<file path="src/rtl/tdm_frame_tx_pkg.sv">
`default_nettype none
// ============================================================================
//  Module      : tdm_frame_tx_pkg
//  Description : Shared TDM frame constants and frame-counter helper.
//  Revision    : 1.0 - initial release
// ============================================================================
package tdm_frame_tx_pkg;

    localparam int TDM_CLK_DIV          = 6;
    localparam int TDM_BITS_PER_FRAME   = 32;
    localparam int TDM_FRAME_SLOTS      = 2 * TDM_BITS_PER_FRAME + 1;
    localparam int TDM_FRAMES_PER_SUPER = 16;
    localparam int TDM_SLOT_W           = 7;
    localparam logic [TDM_BITS_PER_FRAME-1:0] TDM_IDLE_WORD = 32'hFFFF_FFFF;

    // Wraps at the superframe length rather than at the counter width.
    function automatic logic [3:0] tdm_next_frame(input logic [3:0] idx, input int frames);
        return (int'(idx) == frames - 1) ? 4'd0 : idx + 4'd1;
    endfunction

endpackage
`default_nettype wire

</file>
<file path="src/rtl/tdm_c4_gen.sv">
`default_nettype none
// ============================================================================
//  Module      : tdm_c4_gen
//  Description : clk50 divider producing c4 and its rise/fall event strobes.
//  Revision    : 1.0 - initial release
// ============================================================================
module tdm_c4_gen
    import tdm_frame_tx_pkg::*;
#(
    parameter int CLK_DIV = TDM_CLK_DIV
) (
    input  logic clk50,
    input  logic reset,
    input  logic enable,
    output logic c4,
    output logic rise_evt,
    output logic fall_evt
);

    localparam int CNT_W = (CLK_DIV > 1) ? $clog2(CLK_DIV) : 1;
    localparam logic [CNT_W-1:0] TERM = CNT_W'(CLK_DIV - 1);

    logic [CNT_W-1:0] div_cnt;
    logic             term;

    // Strobes are combinational so the consumer registers update on the same edge as c4.
    assign term     = enable && (div_cnt == TERM);
    assign rise_evt = term && !c4;
    assign fall_evt = term && c4;

    always_ff @(posedge clk50) begin
        if (reset || !enable) begin
            div_cnt <= '0;
            c4      <= 1'b0;
        end else if (div_cnt == TERM) begin
            div_cnt <= '0;
            c4      <= ~c4;
        end else begin
            div_cnt <= div_cnt + 1'b1;
        end
    end

endmodule
`default_nettype wire

</file>
<file path="src/rtl/tdm_frame_tx.sv">
`default_nettype none
// ============================================================================
//  Module      : tdm_frame_tx
//  Description : TDM timing master; serialises one host word per frame, LSB first.
//  Revision    : 1.0 - initial release
// ============================================================================
module tdm_frame_tx
    import tdm_frame_tx_pkg::*;
#(
    parameter int CLK_DIV          = TDM_CLK_DIV,
    parameter int BITS_PER_FRAME   = TDM_BITS_PER_FRAME,
    parameter int FRAMES_PER_SUPER = TDM_FRAMES_PER_SUPER,
    parameter logic [BITS_PER_FRAME-1:0] IDLE_WORD = TDM_IDLE_WORD
) (
    input  logic                      clk50,
    input  logic                      reset,
    input  logic                      enable,
    input  logic [BITS_PER_FRAME-1:0] word_in,
    input  logic                      word_valid,
    output logic                      word_ready,
    output logic                      c4,
    output logic                      f0,
    output logic                      data_to_dt,
    output logic [3:0]                frame_index,
    output logic                      super_pulse,
    output logic                      underrun
);

    localparam int FRAME_SLOTS = 2 * BITS_PER_FRAME + 1;
    localparam int BIDX_W      = $clog2(BITS_PER_FRAME);
    localparam logic [TDM_SLOT_W-1:0] LAST_SLOT = TDM_SLOT_W'(FRAME_SLOTS - 1);

    logic                      rise_evt;
    logic                      fall_evt;
    logic [TDM_SLOT_W-1:0]     slot;
    logic [TDM_SLOT_W-1:0]     slot_nxt;
    logic [BIDX_W-1:0]         bit_pos;
    logic [BITS_PER_FRAME-1:0] shadow;
    logic [BITS_PER_FRAME-1:0] shift;
    logic                      shadow_full;
    logic                      accept;
    logic                      load;
    logic [3:0]                frame_nxt;

    tdm_c4_gen #(
        .CLK_DIV (CLK_DIV)
    ) u_c4_gen (
        .clk50    (clk50),
        .reset    (reset),
        .enable   (enable),
        .c4       (c4),
        .rise_evt (rise_evt),
        .fall_evt (fall_evt)
    );

    assign word_ready = !shadow_full;
    assign accept     = word_valid && !shadow_full;
    assign slot_nxt   = (slot == LAST_SLOT) ? '0 : slot + 1'b1;
    assign load       = fall_evt && (slot == LAST_SLOT);
    assign bit_pos    = BIDX_W'((slot_nxt - 1'b1) >> 1);
    assign frame_nxt  = tdm_next_frame(frame_index, FRAMES_PER_SUPER);

    // The load uses the shadow state from before this cycle's accept, so a word
    // arriving on the load edge waits for the following frame.
    always_ff @(posedge clk50) begin
        if (reset) begin
            shadow_full <= 1'b0;
            shadow      <= '0;
            shift       <= IDLE_WORD;
        end else begin
            if (load) begin
                shift <= shadow_full ? shadow : IDLE_WORD;
            end
            if (load && shadow_full) begin
                shadow_full <= 1'b0;
            end else if (accept) begin
                shadow_full <= 1'b1;
                shadow      <= word_in;
            end
        end
    end

    always_ff @(posedge clk50) begin
        if (reset || !enable) begin
            slot        <= LAST_SLOT;
            f0          <= 1'b1;
            data_to_dt  <= 1'b1;
            frame_index <= 4'd0;
            super_pulse <= 1'b0;
            underrun    <= 1'b0;
        end else begin
            super_pulse <= 1'b0;
            underrun    <= 1'b0;
            if (fall_evt) begin
                slot <= slot_nxt;
                if (slot_nxt == '0) begin
                    f0          <= 1'b0;
                    data_to_dt  <= 1'b1;
                    underrun    <= !shadow_full;
                    frame_index <= frame_nxt;
                    super_pulse <= (frame_nxt == 4'd0);
                end else begin
                    f0 <= 1'b1;
                    // Odd slots start a new bit; even slots hold it for a second c4 period.
                    if (slot_nxt[0]) begin
                        data_to_dt <= shift[bit_pos];
                    end
                end
            end
        end
    end

    a_evt_exclusive : assert property (@(posedge clk50) disable iff (reset) !(rise_evt && fall_evt));

endmodule
`default_nettype wire
</file>
<file path="config.mk">
export PLATFORM = ihp-sg13g2
export DESIGN_NAME = tdm_frame_tx
export DESIGN_NICKNAME = d
export VERILOG_FILES = /design/src/rtl/tdm_frame_tx_pkg.sv /design/src/rtl/tdm_c4_gen.sv /design/src/rtl/tdm_frame_tx.sv
export SDC_FILE = /design/constraint.sdc
export NUM_CORES = 1
export LEC_CHECK = 0
export BUFFER_PORTS_ARGS = -buffer_cell sg13g2_buf_2
export CAP_MARGIN = 20
export CORE_MARGIN = 20
export CORE_UTILIZATION = 36
export DETAILED_ROUTE_END_ITERATION = 6
export HOLD_SLACK_MARGIN = 0.1
export PLACE_DENSITY_LB_ADDON = 0.2
export REMOVE_ABC_BUFFERS = 1
export SETUP_SLACK_MARGIN = 0.05
export SLEW_MARGIN = 20
export SYNTH_ARGS = -nofsm -noshare
export SYNTH_HDL_FRONTEND = slang
export SYNTH_SLANG_ARGS = --single-unit
export TNS_END_PERCENT = 20
</file>
<file path="constraint.sdc">
create_clock -name clk50 -period 1.2 [get_ports clk50]
set_input_delay 0 -clock clk50 [delete_from_list [all_inputs] [get_ports clk50]]
set_output_delay 0 -clock clk50 [all_outputs]
set_load 0.1 [all_outputs]
</file>
<file path="ihp-sg13g2_excerpts/config.mk">
# From ihp-sg13g2/config.mk (excerpt)
# A value set with ?= is a default, which the design's own settings replace.
export DONT_USE_CELLS += \
sg13g2_lgcp_1 \
sg13g2_sighold \
sg13g2_slgcp_1 \
sg13g2_dfrbp_2
export CORE_MARGIN ?= 17.5
export PLACE_DENSITY ?= 0.65
export MIN_ROUTING_LAYER    ?= Metal2
export MAX_ROUTING_LAYER    ?= Metal5
</file>
<file path="ihp-sg13g2_excerpts/tech.lef">
# From ihp-sg13g2/lef/sg13g2_tech.lef (excerpt)
LAYER Metal2
  TYPE ROUTING ;
  DIRECTION VERTICAL ;
  PITCH 0.48 ;
  WIDTH 0.20 ;
END Metal2
LAYER Metal3
  TYPE ROUTING ;
  DIRECTION HORIZONTAL ;
  PITCH 0.42 ;
  WIDTH 0.20 ;
END Metal3
LAYER Metal4
  TYPE ROUTING ;
  DIRECTION VERTICAL ;
  PITCH 0.48 ;
  WIDTH 0.20 ;
END Metal4
LAYER Metal5
  TYPE ROUTING ;
  DIRECTION HORIZONTAL ;
  PITCH 0.42 ;
  WIDTH 0.20 ;
END Metal5
# From ihp-sg13g2/lef/sg13g2_stdcell.lef (excerpt)
SITE CoreSite
  CLASS CORE ;
  SIZE 0.48 BY 3.78 ;
END CoreSite
</file>
<file path="ihp-sg13g2_excerpts/setRC.tcl">
# From ihp-sg13g2/setRC.tcl (excerpt)
# Resistance in kohm and capacitance in pF, per um of wire. Final timing uses extracted values instead.
set_layer_rc -layer Metal2 -resistance 2.53519E-03 -capacitance 1.69121E-04
set_layer_rc -layer Metal3 -resistance 1.54329E-03 -capacitance 1.82832E-04
set_layer_rc -layer Metal4 -resistance 6.31424E-04 -capacitance 1.66454E-04
set_layer_rc -layer Metal5 -resistance 6.84051E-04 -capacitance 8.57431E-05
set_wire_rc -signal -resistance 2.07259E-03 -capacitance 1.73072E-04
set_wire_rc -clock -resistance 2.48603E-03 -capacitance 1.44812E-04
</file>
<file path="ihp-sg13g2_excerpts/cells.lib">
/* Excerpt of the cell library that the flow read, with its values unchanged. It holds, for a
   selection of cell families, the type with the most total area after synthesis of run 1. Some
   cells of the worst setup path after synthesis of run 1 are included. Some of that path's arcs
   have their delay table, in full. Further tables are examples, with their first few index points
   only. Other cells, attributes and tables are omitted. */
/* ihp-sg13g2/lib/sg13g2_stdcell_typ_1p20V_25C.lib */
library (sg13g2_stdcell_typ_1p20V_25C) {
  delay_model : table_lookup;
  capacitive_load_unit (1,pf);
  leakage_power_unit : "1pW";
  time_unit : "1ns";
  voltage_unit : "1V";
  nom_temperature : 25;
  nom_voltage : 1.2;
  operating_conditions (sg13g2_stdcell_typ_1p20V_25C) {
    process : 1;
    temperature : 25;
    voltage : 1.2;
  }
  power_lut_template (POWER_7x7ds1) {
    variable_1 : input_transition_time;
    variable_2 : total_output_net_capacitance;
  }
  lu_table_template (TIMING_DELAY_7x7ds1) {
    variable_1 : input_net_transition;
    variable_2 : total_output_net_capacitance;
  }
  power_lut_template (passive_POWER_7x1ds1) {
    variable_1 : input_transition_time;
  }
  cell (sg13g2_buf_1) {
    area : 7.2576;
    pin (X) {
      direction : "output";
      function : "A";
      timing () {
        related_pin : "A";
        timing_sense : positive_unate;
        timing_type : combinational;
        cell_fall (TIMING_DELAY_7x7ds1) {
          index_1 ("0.0186, 0.0966, 0.174, 0.3294, 0.6408, 1.263, 2.5074");
          index_2 ("0.001, 0.0234, 0.039, 0.0648, 0.108, 0.18, 0.3");
          values ( \
            "0.0526983, 0.107891, 0.142774, 0.200168, 0.296146, 0.455843, 0.722237", \
            "0.0854813, 0.142136, 0.177085, 0.234525, 0.330515, 0.491617, 0.756459", \
            "0.105421, 0.163464, 0.198522, 0.256115, 0.352066, 0.511884, 0.778005", \
            "0.132725, 0.194589, 0.229552, 0.287209, 0.383192, 0.54323, 0.809102", \
            "0.16867, 0.237272, 0.27227, 0.32979, 0.425438, 0.585066, 0.851331", \
            "0.212305, 0.292907, 0.329177, 0.387075, 0.482603, 0.641712, 0.908017", \
            "0.262584, 0.362418, 0.402889, 0.463657, 0.559591, 0.719389, 0.985341" \
          );
        }
      }
    }
    pin (A) {
      direction : "input";
      capacitance : 0.00226339;
    }
  }
  cell (sg13g2_dfrbpq_1) {
    area : 48.9888;
    cell_leakage_power : 510.516;
    pin (Q) {
      direction : "output";
      function : "IQ";
      timing () {
        related_pin : "CLK";
        timing_sense : non_unate;
        timing_type : rising_edge;
        cell_rise (TIMING_DELAY_7x7ds1) {
          index_1 ("0.0186, 0.0966, 0.174, 0.3294, 0.6408, 1.263, 2.5074");
          index_2 ("0.001, 0.0234, 0.039, 0.0648, 0.108, 0.18, 0.3");
          values ( \
            "0.156312, 0.221556, 0.264872, 0.336742, 0.456284, 0.655461, 0.98727", \
            "0.193883, 0.259702, 0.303134, 0.374646, 0.494267, 0.693571, 1.02603", \
            "0.219552, 0.28525, 0.328671, 0.400172, 0.519756, 0.718981, 1.05283", \
            "0.258003, 0.323679, 0.367198, 0.438686, 0.558207, 0.75734, 1.0894", \
            "0.313349, 0.378983, 0.422406, 0.494019, 0.613563, 0.812697, 1.14462", \
            "0.389671, 0.455303, 0.498808, 0.570266, 0.689911, 0.889149, 1.22102", \
            "0.492522, 0.55849, 0.601935, 0.673454, 0.793027, 0.992345, 1.32417" \
          );
        }
      }
    }
    pin (CLK) {
      direction : "input";
      capacitance : 0.00276968;
      internal_power () {
        rise_power (passive_POWER_7x1ds1) {
          index_1 ("0.0186, 0.0966");
          values ( \
            "0.0110468, 0.0106605" \
          );
        }
      }
    }
    pin (D) {
      direction : "input";
      capacitance : 0.00141962;
    }
    pin (RESET_B) {
      direction : "input";
      capacitance : 0.00508666;
    }
    ff (IQ,IQN) {
      clear : "RESET_B'";
      clocked_on : "CLK";
      next_state : "D";
    }
  }
  cell (sg13g2_nand2_1) {
    area : 7.2576;
    cell_leakage_power : 81.2456;
    pin (Y) {
      direction : "output";
      function : "!(A*B)";
      internal_power () {
        related_pin : "B";
        rise_power (POWER_7x7ds1) {
          index_1 ("0.0186, 0.0966");
          index_2 ("0.001, 0.0234");
          values ( \
            "0.00191815, 0.00206323", \
            "0.00176814, 0.00192937" \
          );
        }
      }
    }
    pin (A) {
      direction : "input";
      capacitance : 0.00288593;
    }
    pin (B) {
      direction : "input";
      capacitance : 0.00297812;
    }
  }
  cell (sg13g2_nand2b_1) {
    area : 9.072;
    pin (Y) {
      direction : "output";
      function : "!(!A_N*B)";
      timing () {
        related_pin : "B";
        timing_sense : negative_unate;
        timing_type : combinational;
        cell_fall (TIMING_DELAY_7x7ds1) {
          index_1 ("0.0186, 0.0966, 0.174, 0.3294, 0.6408, 1.263, 2.5074");
          index_2 ("0.001, 0.0234, 0.039, 0.0648, 0.108, 0.18, 0.3");
          values ( \
            "0.0378554, 0.132506, 0.196462, 0.302053, 0.478916, 0.773413, 1.26427", \
            "0.0611691, 0.167966, 0.232847, 0.338875, 0.515902, 0.81089, 1.30158", \
            "0.0754259, 0.198831, 0.266945, 0.37446, 0.551809, 0.846785, 1.33795", \
            "0.0940075, 0.24977, 0.326231, 0.441276, 0.622631, 0.918241, 1.40941", \
            "0.118875, 0.329258, 0.423382, 0.556032, 0.754215, 1.0608, 1.55492", \
            "0.15409, 0.447406, 0.570418, 0.737968, 0.97323, 1.31611, 1.83709", \
            "0.205912, 0.609021, 0.783527, 1.00924, 1.31097, 1.72908, 2.32408" \
          );
        }
      }
    }
    pin (A_N) {
      direction : "input";
      capacitance : 0.00224218;
    }
    pin (B) {
      direction : "input";
      capacitance : 0.00302537;
    }
  }
  cell (sg13g2_o21ai_1) {
    area : 9.072;
    cell_leakage_power : 126.64;
    pin (Y) {
      direction : "output";
      function : "!((A1+A2)*B1)";
    }
    pin (A1) {
      direction : "input";
      capacitance : 0.00337155;
    }
    pin (A2) {
      direction : "input";
      capacitance : 0.0033406;
    }
    pin (B1) {
      direction : "input";
      capacitance : 0.00320963;
    }
  }
}
</file>
# Word level (Yosys, flattened, before mapping)
# Index checks and enable logic that the tools add are counted.
dict set report word_totals {
  register_bits 84
  latchBits 0
  mem_bits_rw 0
  mem_bits_ro 0
  inputBits 36
  out_inout_bits 10
  elab_cells 48
  memories 0
}
dict set report classes {
  add_sub_neg 4
  multipliers 0
  div 0
  n_lt_le_gt_ge 1
  n_eq_ne 3
  shift 0
  mux 8
  n_bitwise 4
  n_reduce_logical 17
}
# operator n
set ops {}
lappend ops {{2-to-1 mux 32 bit} 1}
lappend ops {{adder 7 x 1 -> 7 bit, second input constant} 1}
lappend ops {{equality test 7 bit, second input constant} 1}
lappend ops {{zero test 7 bit} 1}
lappend ops {{2-to-1 mux 7 bit} 1}
lappend ops {{< comparator 5 x 6 -> 1 bit, second input constant} 1}
lappend ops {{AND reduction 2 bit} 3}
lappend ops {{subtractor 6 x 1 -> 6 bit, second input constant} 1}
lappend ops {{binary-select mux 1 bit (select 5 bit)} 1}
lappend ops {{logical AND 1 bit} 5}
lappend ops {{adder 4 x 1 -> 4 bit, second input constant} 1}
lappend ops {{equality test 4 x 1 -> 1 bit, second input constant} 1}
lappend ops {{zero test 4 bit} 1}
lappend ops {{2-to-1 mux 1 bit} 4}
lappend ops {{2-to-1 mux 4 bit} 1}
lappend ops {{inverter 1 bit} 4}
lappend ops {{OR reduction 2 bit} 2}
lappend ops {{adder 3 x 1 -> 3 bit, second input constant} 1}
lappend ops {{equality test 3 bit, second input constant} 1}
lappend ops {{OR reduction 3 bit} 1}
lappend ops {{zero test 1 bit} 2}
lappend ops {{nonzero test 2 bit} 1}
lappend ops {{logical OR 1 bit} 1}

# Logic depth before layout (Yosys ltp)
# Gate-level depths: netlist of run 1.
dict set report logic_depth {
  depth_word 7
  ltp_mapped 9
}

# Modules after synthesis
# Synthesis of run 1 repeated with hierarchy kept, for this count alone.
dict set report hier_totals {
  cells_unflattened 433
  hier_area_um2 7504.2
}
# module instances cells_each area_per_inst_um2 seq_area_each_um2
set by_module_without_submodules {}
lappend by_module_without_submodules {tdm_frame_tx 1 411 7150.4 3919.1}
lappend by_module_without_submodules {tdm_c4_gen 1 22 353.8 196.0}

# Least setup slack after synthesis of run 1
# Ideal clock, no wire load.
dict set report synth_timing {
  path_kind {register to register}
  from {register u_c4_gen.c4}
  to {register shift[0]}
  setup_ns 0.121
  arrival_ns 1.204
  t_required_ns 1.079
  path_slack_ns -0.126
  stages_incl_launch_ff 9
  cell_sequence {dfrbpq_1 -> nand4_1 -> buf_1 -> nor2_2 -> buf_8 -> buf_8 -> nand3b_1 -> o21ai_1 -> nand2b_1}
}
dict set report synth_between {
  elab_chain_len 2
}
# item line_no
set synth_rtl {}
lappend synth_rtl {{start: declaration} tdm_c4_gen.sv:15} ;# output logic c4,
lappend synth_rtl {{start signal: assignment} tdm_c4_gen.sv:37} ;# c4 <= ~c4;
lappend synth_rtl {{logical AND 1 bit} tdm_c4_gen.sv:29} ;# assign fall_evt = term && c4;
lappend synth_rtl {{logical AND 1 bit} tdm_frame_tx.sv:59} ;# assign load = fall_evt && (slot == LAST_SLOT);
lappend synth_rtl {{end signal: assignment} tdm_frame_tx.sv:72} ;# shift <= shadow_full ? shadow : IDLE_WORD;
lappend synth_rtl {{end: declaration} tdm_frame_tx.sv:39} ;# logic [BITS_PER_FRAME-1:0] shift;
# Every way passes these cells.
# A chain may end at the register's enable or synchronous reset.

# Worst setup path after layout of run 1
dict set report layout_timing {
  from {register slot[1]}
  to {register shift[2]}
}
dict set report layout_between {
  elab_chain_len 2
}
# item line_no
set layout_rtl {}
lappend layout_rtl {{start: declaration} tdm_frame_tx.sv:35} ;# logic [TDM_SLOT_W-1:0] slot;
lappend layout_rtl {{start signal: assignment} tdm_frame_tx.sv:95} ;# slot <= slot_nxt;
lappend layout_rtl {{equality test 7 bit} tdm_frame_tx.sv:59}
lappend layout_rtl {{logical AND 1 bit} tdm_frame_tx.sv:59}
# Every way passes these cells.

# Use of the excerpt's cells after synthesis of run 1
# lib_cell n area_um2
set synth_cells_by_type {}
lappend synth_cells_by_type {dfrbpq_1 84 4115.1}
lappend synth_cells_by_type {nand2_1 74 537.1}
lappend synth_cells_by_type {o21ai_1 43 390.1}
lappend synth_cells_by_type {nand2b_1 38 344.7}
lappend synth_cells_by_type {buf_1 23 166.9}
lappend synth_cells_by_type {{other types (28)} 184 2073.7}
lappend synth_cells_by_type {{all cells} 446 7627.5}

# Worst setup path after synthesis of run 1, arc by arc
# Ideal clock, no wire load.
dict set report synth_launch {
  path_kind {register to register}
  launch_clk_at_ns 0.0000
}
# lib_cell pins edges in_slew_ns output_load_pF cell_delay_ns out_arrival_ns
set synth_path_arcs {}
lappend synth_path_arcs {dfrbpq_1 CLK->Q rise->rise 0.0000 0.1058 0.4412 0.4412}
lappend synth_path_arcs {nand4_1 A->Y rise->fall 0.4335 0.0022 0.1550 0.5962}
lappend synth_path_arcs {buf_1 A->X fall->fall 0.1248 0.0268 0.1574 0.7536}
lappend synth_path_arcs {nor2_2 A->Y fall->rise 0.0907 0.0087 0.0863 0.8399}
lappend synth_path_arcs {buf_8 A->X rise->rise 0.0921 0.0464 0.1096 0.9494}
lappend synth_path_arcs {buf_8 A->X rise->rise 0.0392 0.0317 0.0779 1.0274}
lappend synth_path_arcs {nand3b_1 B->Y rise->fall 0.0301 0.0031 0.0729 1.1002}
lappend synth_path_arcs {o21ai_1 B1->Y fall->rise 0.0617 0.0031 0.0478 1.1481}
lappend synth_path_arcs {nand2b_1 B->Y rise->fall 0.0736 0.0014 0.0563 1.2044}
dict set report synth_capture {
  arrival_ns 1.2044
  t_required_ns 1.0788
  path_slack_ns -0.1256
}

==> flow_metrics.env, run 1 <==
export IMPL_utilization=0.536
export IMPL_worstPathRequired_ns=1.37
export IMPL_die_height_microns=186
export IMPL_die_area_sq_um=34400
export IMPL_worstSetupStartpointType="register"
export IMPL_grt_pass1_wl_mm=23.5
export IMPL_yosysMostFrequentCell="dfrbpq_1"
export IMPL_fin_crit_sh=0.977
export IMPL_fin_skew_ns=0.00500
export IMPL_clock_latency_ns=0.30
export IMPL_avgSynthCellArea_sq_um=17.1
export IMPL_worstRegToRegCells=8
export IMPL_hold_viol=0
export IMPL_r2r_end="shift[2]$_SDFFE_PP1P_"
export IMPL_synth_area_leaders="dfrbpq_1, nand2_1, nand3b_1"
export IMPL_rsz0062_at_grt="yes"
export IMPL_power_mw=7.07
export IMPL_antenna_found_initial=0
export IMPL_cts_buffers=17
export IMPL_grt_usage=0.0607
export IMPL_drv_slew=0
export IMPL_dpl_hpwl_mm=11.2
export IMPL_h_tree_depth=4
export IMPL_worst_slack_ns=0.0279
export IMPL_fin_nets=737
export IMPL_r2r_start="slot[1]$_SDFFE_PP0P_"
export IMPL_fmax_ghz=0.853
export IMPL_portBuffers=45
export IMPL_dr_first_iter_drc_count=118
export IMPL_netlist_area_leader_share=0.539
export IMPL_synth_seq_area_share=0.539
export IMPL_yosysWarnings=1
export IMPL_viasPerCell=5.06
export IMPL_outcome="finished with violations"
export IMPL_ant_nets=0
export IMPL_grt_pass1_vias=3779
export IMPL_worstPathArrival_ns=1.34
export IMPL_failed_checks="fanout limit"
export IMPL_slew_limit_headroom=0.912
export IMPL_drive_above_1_share=0.169
export IMPL_gpl_final_weighted_congestion=0.492
export IMPL_wl_mm=14.8
export IMPL_routed_via_count=3598
export IMPL_irDropWorstVdd_uv=15200
export IMPL_synth_cells_most_frequent="dfrbpq_1, nand2_1, o21ai_1, a21oi_1, nand2b_1"
export IMPL_grt_max_degree=17
export IMPL_p_leak_nw=655
export IMPL_synth_largest_area_cell="dfrbpq_1"
export IMPL_cp_end_kind="register"
export IMPL_tritoncts="built"
export IMPL_cap_violations=0
export IMPL_crit_type="reg2reg"
export IMPL_setup_viol=0
export IMPL_drv_fanout=1
export IMPL_ys_flop_type="dfrbpq_1"
export IMPL_syn_area_sq_um=7630
export IMPL_detail_route_first_pass_iterations=4
export IMPL_rows=37
export IMPL_design_core_area_sq_um=20300
export IMPL_taps=0
export IMPL_wl_per_cell_microns=20.9
export IMPL_fin_hold_ws_ns=0.108
export IMPL_powerDensity_nw_per_um2=650
export IMPL_io_pins=46
export IMPL_r2r_slack_ns=0.03
export IMPL_start_util=0.376
export IMPL_period_needed_ns=1.17
export IMPL_crit_path_end="shift[2]$_SDFFE_PP1P_"
export IMPL_drc=0
export IMPL_antenna_cells=0
export IMPL_netlist_instances=446
export IMPL_cts_path_max_buffers=2
export IMPL_synth_cell_type_count=33
export IMPL_tns_ns=0
export IMPL_cp_max_fo=8
export IMPL_die_w_microns=186
export IMPL_areaGrowthSynthToFinish_pct=42.6
export IMPL_worstMarginPinSlew_ns=0.220
export IMPL_grt_overflow=0
export IMPL_root_buffer="buf_8"
export IMPL_crit_start="slot[1]$_SDFFE_PP0P_"
export IMPL_ys_seq_elements=84
export IMPL_path_clk_slew_ns=0.03
export IMPL_cts_sinks=84
export IMPL_dp_slack_ns=-0.0841
export IMPL_hold_path_class="in2reg"
==> logic make-up after synthesis <==
| logic type | share of synthesized area |
|---|---|
| buf+inv | 0.0566 |
| simple gates | 0.245 |
| flops | 0.539 |
| compound gates | 0.114 |
| other cells | 0.000951 |
| xor+xnor | 0.0190 |
| mux | 0.0245 |
==> worst max-delay path, stage by stage, from the launching register on <==
cell and delay (ns):
dfrbpq_2 0.21, nor2_2 0.07, nand4_1 0.18, nor2_2 0.14, buf_2 0.14, buf_8 0.09, nand3b_1 0.08, o21ai_1 0.06
nand2b_1 0.08
==> metrics by stage <==
| stage | instance area (sq um) | instances |
|---|---|---|
| after floorplan | 7860 | 496 |
| after global placement | 9120 | 632 |
| after detailed placement | 9130 | 633 |
| after CTS | 10700 | 705 |
| after global routing | 10900 | 711 |
| final | 10900 | 711 |
==> cells in the final DEF (no fill, tap or decap), drive strengths merged, types with 2 or more instances in the layout <==
cell / count
dfrbpq: 84
nand2: 74
nor2b: 8
nor4: 3
a221oi: 2
or2: 3
nand3b: 33
or4: 2
nor3: 4
mux2: 4
buf: 161
mux4: 3
xnor2: 6
nand3: 4
tiehi: 84
nand4: 8
inv: 23
dlygate4sd3: 42
and2: 5
a21oi: 43
a22oi: 5
xor2: 4
o21ai: 43
nor2: 23
nand2b: 38
==> worst min path at each step <==
stage                           start                 endpoint  slack (ns)  depth (start not counted)
after floorplan                 reset   shadow[0]$_SDFFE_PP0P_        0.05                          1
after global placement    word_in[11]  shadow[11]$_SDFFE_PP0P_        0.17                          3
after detailed placement   word_in[2]   shadow[2]$_SDFFE_PP0P_        0.17                          3
after CTS                       reset    shift[0]$_SDFFE_PP1P_        0.11                          3
after global routing            reset   super_pulse$_SDFF_PP0_        0.13                          3
final                           reset   super_pulse$_SDFF_PP0_        0.11                          3
==> power breakdown <==
part	internal [mW]	switching (mW)
combinational	0.224	0.177
sequential	3.70	0.0212
clock	2.02	0.918
total	5.95	1.12
==> cell type report <==
| type | instances | area [sq um] |
|---|---|---|
| clock buffer | 17 | 749 |
| clock inverter | 12 | 65.3 |
| fill | 1179 | 9400 |
| inverter | 11 | 59.9 |
| multi-input combinational | 317 | 3130 |
| sequential | 84 | 4130 |
| tie | 84 | 610 |
| timing repair buffer | 186 | 2130 |
==> routing by layer <==
layer	up-vias	routed length, microns	global-route usage
Metal3	52	6470	0.0948
Metal4	0	285	0.000790
Metal5	-	0	0
Metal1	2018	-	-
Metal2	1528	8080	0.154
==> registers in the layout (all words and copies together) (netlist names), 3 cells and up <==
name,count
frame_index,4
shadow,32
shift,32
slot,7
u_c4_gen.div_cnt,3
==> what timing repair did <==
item                                    4_1_cts  5_1_grt
endpoints found under the hold margin        44        0
hold buffers                                 42        0
endpoints found under the setup margin       41       48
pin swaps                                     6       10
gates resized for setup                      15       24
setup buffers                                 1        6
No activity file was read; power rests on OpenSTA's default activity.
==> run 2: changes to the inputs <==
CORE_UTILIZATION = 53   (was 36)
==> flow_metrics.env, run 2 (same netlist as run 1, synthesis figures left out) <==
export IMPL_dr_first_iter_drc_count=180
export IMPL_utilization=0.754
export IMPL_portBuffers=45
export IMPL_gpl_final_weighted_congestion=0.475
export IMPL_crit_type="reg2reg"
export IMPL_powerDensity_nw_per_um2=554
export IMPL_drc=0
export IMPL_grt_max_degree=17
export IMPL_cts_path_max_buffers=2
export IMPL_drv_slew=0
export IMPL_rsz0062_at_grt="yes"
export IMPL_cp_end_kind="register"
export IMPL_viasPerCell=5.19
export IMPL_dr_wl_metal3_mm=5.61
export IMPL_drv_fanout=1
export IMPL_worstMarginPinSlew_ns=0.217
export IMPL_h_tree_depth=4
export IMPL_drive_above_1_share=0.165
export IMPL_antenna_found_initial=0
export IMPL_tritoncts="built"
export IMPL_holdPathStages=4
export IMPL_grt_usage=0.0746
export IMPL_crit_start="slot[0]$_SDFFE_PP0P_"
export IMPL_dr_wl_metal4_microns=503
export IMPL_start_util=0.545
export IMPL_clock_latency_ns=0.33
export IMPL_die_area_sq_um=25600
export IMPL_cts_sinks=84
export IMPL_period_needed_ns=1.25
export IMPL_reg_largest_list="shadow (32), shift (32), slot (7)"
export IMPL_wl_metal2_mm=8.43
export IMPL_fin_crit_sh=1.04
export IMPL_cts_buffers=17
export IMPL_design_core_area_sq_um=14000
export IMPL_irDropWorstVdd_uv=15300
export IMPL_fin_nets=737
export IMPL_detail_route_first_pass_iterations=4
export IMPL_p_leak_nw=294
export IMPL_die_w_microns=160
export IMPL_worstPathRequired_ns=1.41
export IMPL_root_buffer="buf_4"
export IMPL_worst_slack_ns=-0.0518
export IMPL_worstPathArrival_ns=1.46
export IMPL_rows=31
export IMPL_cp_max_fo=5
export IMPL_areaGrowthSynthToFinish_pct=38.4
export IMPL_outcome="finished with violations"
export IMPL_whs_endpoint="shadow[11]$_SDFFE_PP0P_"
export IMPL_fin_skew_ns=0.00382
export IMPL_wl_mm=14.6
export IMPL_num_fill_cells=607
export IMPL_dpl_hpwl_mm=10.4
export IMPL_io_pins=46
export IMPL_grt_pass1_wl_mm=22.3
export IMPL_dp_slack_ns=-0.128
export IMPL_hold_start="word_in[11]"
export IMPL_r2r_slack_ns=-0.05
export IMPL_r2r_end="frame_index[2]$_SDFFE_PP0P_"
export IMPL_failed_checks="fanout limit, setup timing"
export IMPL_path_clk_slew_ns=0.03
export IMPL_grt_overflow=0
export IMPL_wl_per_cell_microns=20.5
export IMPL_taps=0
export IMPL_r2r_start="slot[0]$_SDFFE_PP0P_"
export IMPL_cap_violations=0
export IMPL_die_height_microns=160
export IMPL_setup_viol=6
export IMPL_hold_viol=0
export IMPL_grt_pass1_vias=3649
export IMPL_layout_commonest_cell="tiehi"
export IMPL_slew_limit_headroom=0.914
export IMPL_final_cell_mix="tiehi, dfrbpq_1, nand2_1"
export IMPL_hold_path_class="in2reg"
export IMPL_worstSetupStartpointType="register"
export IMPL_worstRegToRegCells=7
export IMPL_antenna_cells=0
export IMPL_ant_nets=0
export IMPL_fmax_ghz=0.799
export IMPL_routed_via_count=3693
run 2: cell count changes in the layout (fill, tap and decap cells not counted), moves of 3 or more:
cell	before	now
nor2b_1	3	6
buf_8	17	28
nor2b_2	5	2
buf_1	63	66
nand2_2	0	3
buf_16	16	3
nand2_1	74	71
run 2: what timing repair did:
action / in CTS / in global routing
hold buffers: 41 / 1
hold endpoints to repair: 56 / 2
setup buffers: 17 / 8
resized for setup: 31 / 19
endpoints found under the setup margin: 45 / 74
pin swaps: 18 / 9
run 2: power breakdown:
group | switching (mW) | internal (mW)
Clock | 0.735 | 1.03
Combinational | 0.169 | 0.191
Sequential | 0.0230 | 3.70
Total | 0.927 | 4.92
run 2: metrics by stage:
stage / area, sq um / power, mW / TNS (ns) / hold slack, ns / cells
6_report: 10600 / 5.85 / -0.189 / 0.208 / 711
5_1_grt: 10600 / 6.02 / -2.51 / 0.184 / 711
4_1_cts: 10300 / 5.88 / 0 / 0.145 / 702
3_5_place_dp: 8920 / 4.02 / -1.69 / 0.174 / 616
3_3_place_gp: 8910 / 4.01 / -0.285 / 0.170 / 615
2_1_floorplan: 7860 / 3.90 / -51.21 / 0.0527 / 496
run 2: cell type report:
cell class | count | area, sq um | area share
timing repair buffer | 186 | 2170 | 0.206
clock buffer | 17 | 392 | 0.0371
tie | 84 | 610 | 0.0577
clock inverter | 12 | 65.3 | 0.00619
multi-input combinational | 317 | 3120 | 0.296
sequential | 84 | 4130 | 0.391
inverter | 11 | 65.3 | 0.00619
run 2: worst max-delay path by stage:
stage	end	slack, ns	cells past startpoint
after floorplan	shift[0]$_SDFFE_PP1P_	-0.91	5
after global placement	data_to_dt$_SDFFE_PP1P_	-0.07	8
after detailed placement	frame_index[3]$_SDFFE_PP0P_	-0.13	6
after CTS	frame_index[3]$_SDFFE_PP0P_	0.009	6
after global routing	frame_index[2]$_SDFFE_PP0P_	-0.13	7
final	frame_index[2]$_SDFFE_PP0P_	-0.05	7
run 2: layer usage:
layer / part of all wire / global-route usage
Metal5: 0.00048 / 0
Metal4: 0.035 / 0.00318
Metal3: 0.39 / 0.106
Metal2: 0.58 / 0.201
run 2: worst max-delay path: stages (launching register included):
cell	delay, ns
dfrbpq_2	0.22
and4_1	0.19
nand4_1	0.15
a21oi_2	0.18
buf_2	0.12
nand3_1	0.09
xor2_1	0.12
nor2_1	0.06
==> run 3: changes to the inputs <==
ABC_AREA = 1   (was default)
PLACE_DENSITY = 0.85   (was default)
PLACE_DENSITY_LB_ADDON = default   (was 0.2)
==> flow_metrics.env, run 3 <==
export IMPL_crit_chain="nand2_1 > nor2_2 > nand2_1 > nand2_1 > nor2b_2 > nand2_1 > nand2_2 > nor2b_1 > nand2_1 > nand2_1 > nand2_1 > nand3_1 > nand3_1 > nand2_1 > nand2_1"
export IMPL_detail_route_first_pass_iterations=5
export IMPL_powerDensity_nw_per_um2=562
export IMPL_worstRegToRegCells=15
export IMPL_grt_pass1_wl_mm=24.3
export IMPL_fin_hold_ws_ns=0.184
export IMPL_synth_mux_area_frac=0
export IMPL_avgSynthCellArea_sq_um=14.9
export IMPL_cpPeakStageDelay_ns=0.23
export IMPL_drc=0
export IMPL_die_area_sq_um=25400
export IMPL_outcome="finished with violations"
export IMPL_rsz0062_at_grt="yes"
export IMPL_ys_seq_elements=84
export IMPL_netlist_instances=505
export IMPL_rows=30
export IMPL_whs_endpoint="super_pulse$_SDFF_PP0_"
export IMPL_period_needed_ns=1.38
export IMPL_syn_area_sq_um=7550
export IMPL_synth_comb_area_leader="simple AND/OR/NAND/NOR gates"
export IMPL_path_buf_inv=0
export IMPL_drv_fanout=1
export IMPL_ys_flop_type="dfrbpq_1"
export IMPL_failed_checks="fanout limit, setup timing"
export IMPL_cp_end_kind="register"
export IMPL_design_core_area_sq_um=13500
export IMPL_crit_top_cell="nand2_1"
export IMPL_fin_skew_ns=0.00304
export IMPL_viasPerCell=5.31
export IMPL_synth_largest_area_cell="dfrbpq_1"
export IMPL_grt_usage=0.0814
export IMPL_synth_seq_area_share=0.545
export IMPL_path_clk_slew_ns=0.04
export IMPL_crit_family="simple AND/OR/NAND/NOR gates"
export IMPL_worstPathArrival_ns=1.59
export IMPL_r2r_slack_ns=-0.18
export IMPL_synth_compound_area_frac=0.173
export IMPL_cp_slowest_cell="dfrbpq_2"
export IMPL_h_tree_depth=4
export IMPL_setup_viol=28
export IMPL_hold_path_class="in2reg"
export IMPL_tritoncts="built"
export IMPL_dp_cells=694
export IMPL_dr_first_iter_drc_count=231
export IMPL_yosysWarnings=1
export IMPL_antenna_cells=0
export IMPL_yosysMostFrequentCell="inv_1"
export IMPL_root_buffer="buf_4"
export IMPL_fmax_ghz=0.726
export IMPL_start_util=0.559
export IMPL_synth_cells_most_frequent="inv_1, dfrbpq_1, a21oi_1, o21ai_1, nand2_1"
export IMPL_r2r_start="slot[1]$_SDFFE_PP0P_"
export IMPL_worstPathRequired_ns=1.42
export IMPL_taps=0
export IMPL_slew_limit_headroom=0.913
export IMPL_instances_no_fill=772
export IMPL_worstSetupStartpointType="register"
export IMPL_drv_slew=0
export IMPL_synth_xor_area_frac=0.00192
export IMPL_irDropWorstVdd_uv=15500
export IMPL_fin_nets=798
export IMPL_grt_overflow=0
export IMPL_wl_mm=15.5
export IMPL_crit_type="reg2reg"
export IMPL_grt_max_degree=17
export IMPL_drive_above_1_share=0.179
export IMPL_r2r_end="data_to_dt$_SDFFE_PP1P_"
export IMPL_synth_cell_type_count=24
export IMPL_final_cell_mix="inv_1, tiehi, dfrbpq_1"
export IMPL_worstMarginPinSlew_ns=0.219
export IMPL_hold_viol=0
export IMPL_die_w_microns=159
export IMPL_gpl_final_weighted_congestion=0.522
export IMPL_hold_start="reset"
export IMPL_reg_largest_list="shadow (32), shift (32), slot (7)"
export IMPL_synth_area_leaders="dfrbpq_1, a21oi_1, o21ai_1"
export IMPL_die_height_microns=159
export IMPL_grt_pass1_vias=4004
export IMPL_dpl_hpwl_mm=11.1
export IMPL_num_fill_cells=543
export IMPL_cts_sinks=84
export IMPL_cts_buffers=17
export IMPL_ant_nets=0
export IMPL_layout_commonest_cell="inv_1"
export IMPL_cp_max_fo=8
export IMPL_holdPathStages=3
export IMPL_routed_via_count=4099
export IMPL_io_pins=46
export IMPL_wl_per_cell_microns=20.1
export IMPL_cts_path_max_buffers=2
export IMPL_netlist_area_leader_share=0.545
export IMPL_antenna_found_initial=0
export IMPL_cap_violations=0
export IMPL_p_leak_nw=277
export IMPL_worst_slack_ns=-0.178
export IMPL_clock_latency_ns=0.33
export IMPL_fin_crit_sh=1.15
export IMPL_synthSimpleGateAreaFrac=0.180
export IMPL_areaGrowthSynthToFinish_pct=37.3
export IMPL_portBuffers=45
-- run 3: power by group --
group,switching [mW],total (mW),internal (mW)
clock network,0.723,1.76,1.03
logic,0.169,0.320,0.150
registers,0.0308,3.75,3.72
total,0.923,5.82,4.90
-- run 3: cell type report --
cell class                 instances  area (sq um)  area share
sequential                        84          4130       0.398
multi-input combinational        303          2780       0.268
clock inverter                    12          65.3     0.00630
timing repair buffer             181          1880       0.181
inverter                          91           515      0.0497
clock buffer                      17           392      0.0378
tie                               84           610      0.0588
-- run 3: kinds of logic (layout without fill, tap and decap cells) --
logic type,after synthesis,in the layout
other cells,1,84
compound gates,140,140
xor+xnor,1,1
simple gates,162,162
buf+inv,117,301
flops,84,84
-- run 3: worst min-delay path: stages --
cell and delay, ns:
dlygate4sd3_1 0.35, buf_2 0.09, nor3_2 0.04
-- run 3: worst max path at each step --
stage | start | slack (ns) | cells after the start | endpoint
2_1_floorplan | u_c4_gen.c4$_SDFFE_PP0P_ | -0.87 | 8 | shift[0]$_SDFFE_PP1P_
3_3_place_gp | slot[5]$_SDFFE_PP0P_ | -0.07 | 14 | data_to_dt$_SDFFE_PP1P_
3_5_place_dp | slot[1]$_SDFFE_PP0P_ | -0.17 | 13 | data_to_dt$_SDFFE_PP1P_
4_1_cts | slot[0]$_SDFFE_PP0P_ | -0.09 | 11 | data_to_dt$_SDFFE_PP1P_
5_1_grt | slot[1]$_SDFFE_PP0P_ | -0.28 | 15 | data_to_dt$_SDFFE_PP1P_
6_report | slot[1]$_SDFFE_PP0P_ | -0.18 | 15 | data_to_dt$_SDFFE_PP1P_
-- run 3: repair_timing --
item                                    CTS  global route
setup buffers                            10             7
pin swaps                                 5             9
hold buffers                             36             0
gates resized for setup                  18            29
hold endpoints to repair                 59             0
endpoints found under the setup margin   43            45
-- run 3: per-stage QoR --
stage | power (mW) | setup TNS, ns | utilization | area, sq um | setup slack (ns)
2_1_floorplan | 3.90 | -48.77 | - | 7910 | -0.865
3_3_place_gp | 4.00 | -0.102 | 0.670 | 9040 | -0.0697
3_5_place_dp | 4.02 | -1.31 | 0.670 | 9040 | -0.165
4_1_cts | 5.85 | -0.684 | 0.758 | 10200 | -0.0857
5_1_grt | 6.00 | -4.03 | 0.768 | 10400 | -0.279
6_report | 5.82 | -1.66 | 0.768 | 10400 | -0.178
-- run 3: routing by layer --
metal / part of all wire / vias to the layer above / track usage / wire (microns)
Metal1: - / 2148 / - / -
Metal2: 0.55 / 1784 / 0.222 / 8610
Metal3: 0.38 / 165 / 0.115 / 5890
Metal4: 0.064 / 2 / 0.00196 / 995
Metal5: 0.0019 / - / 0 / 30
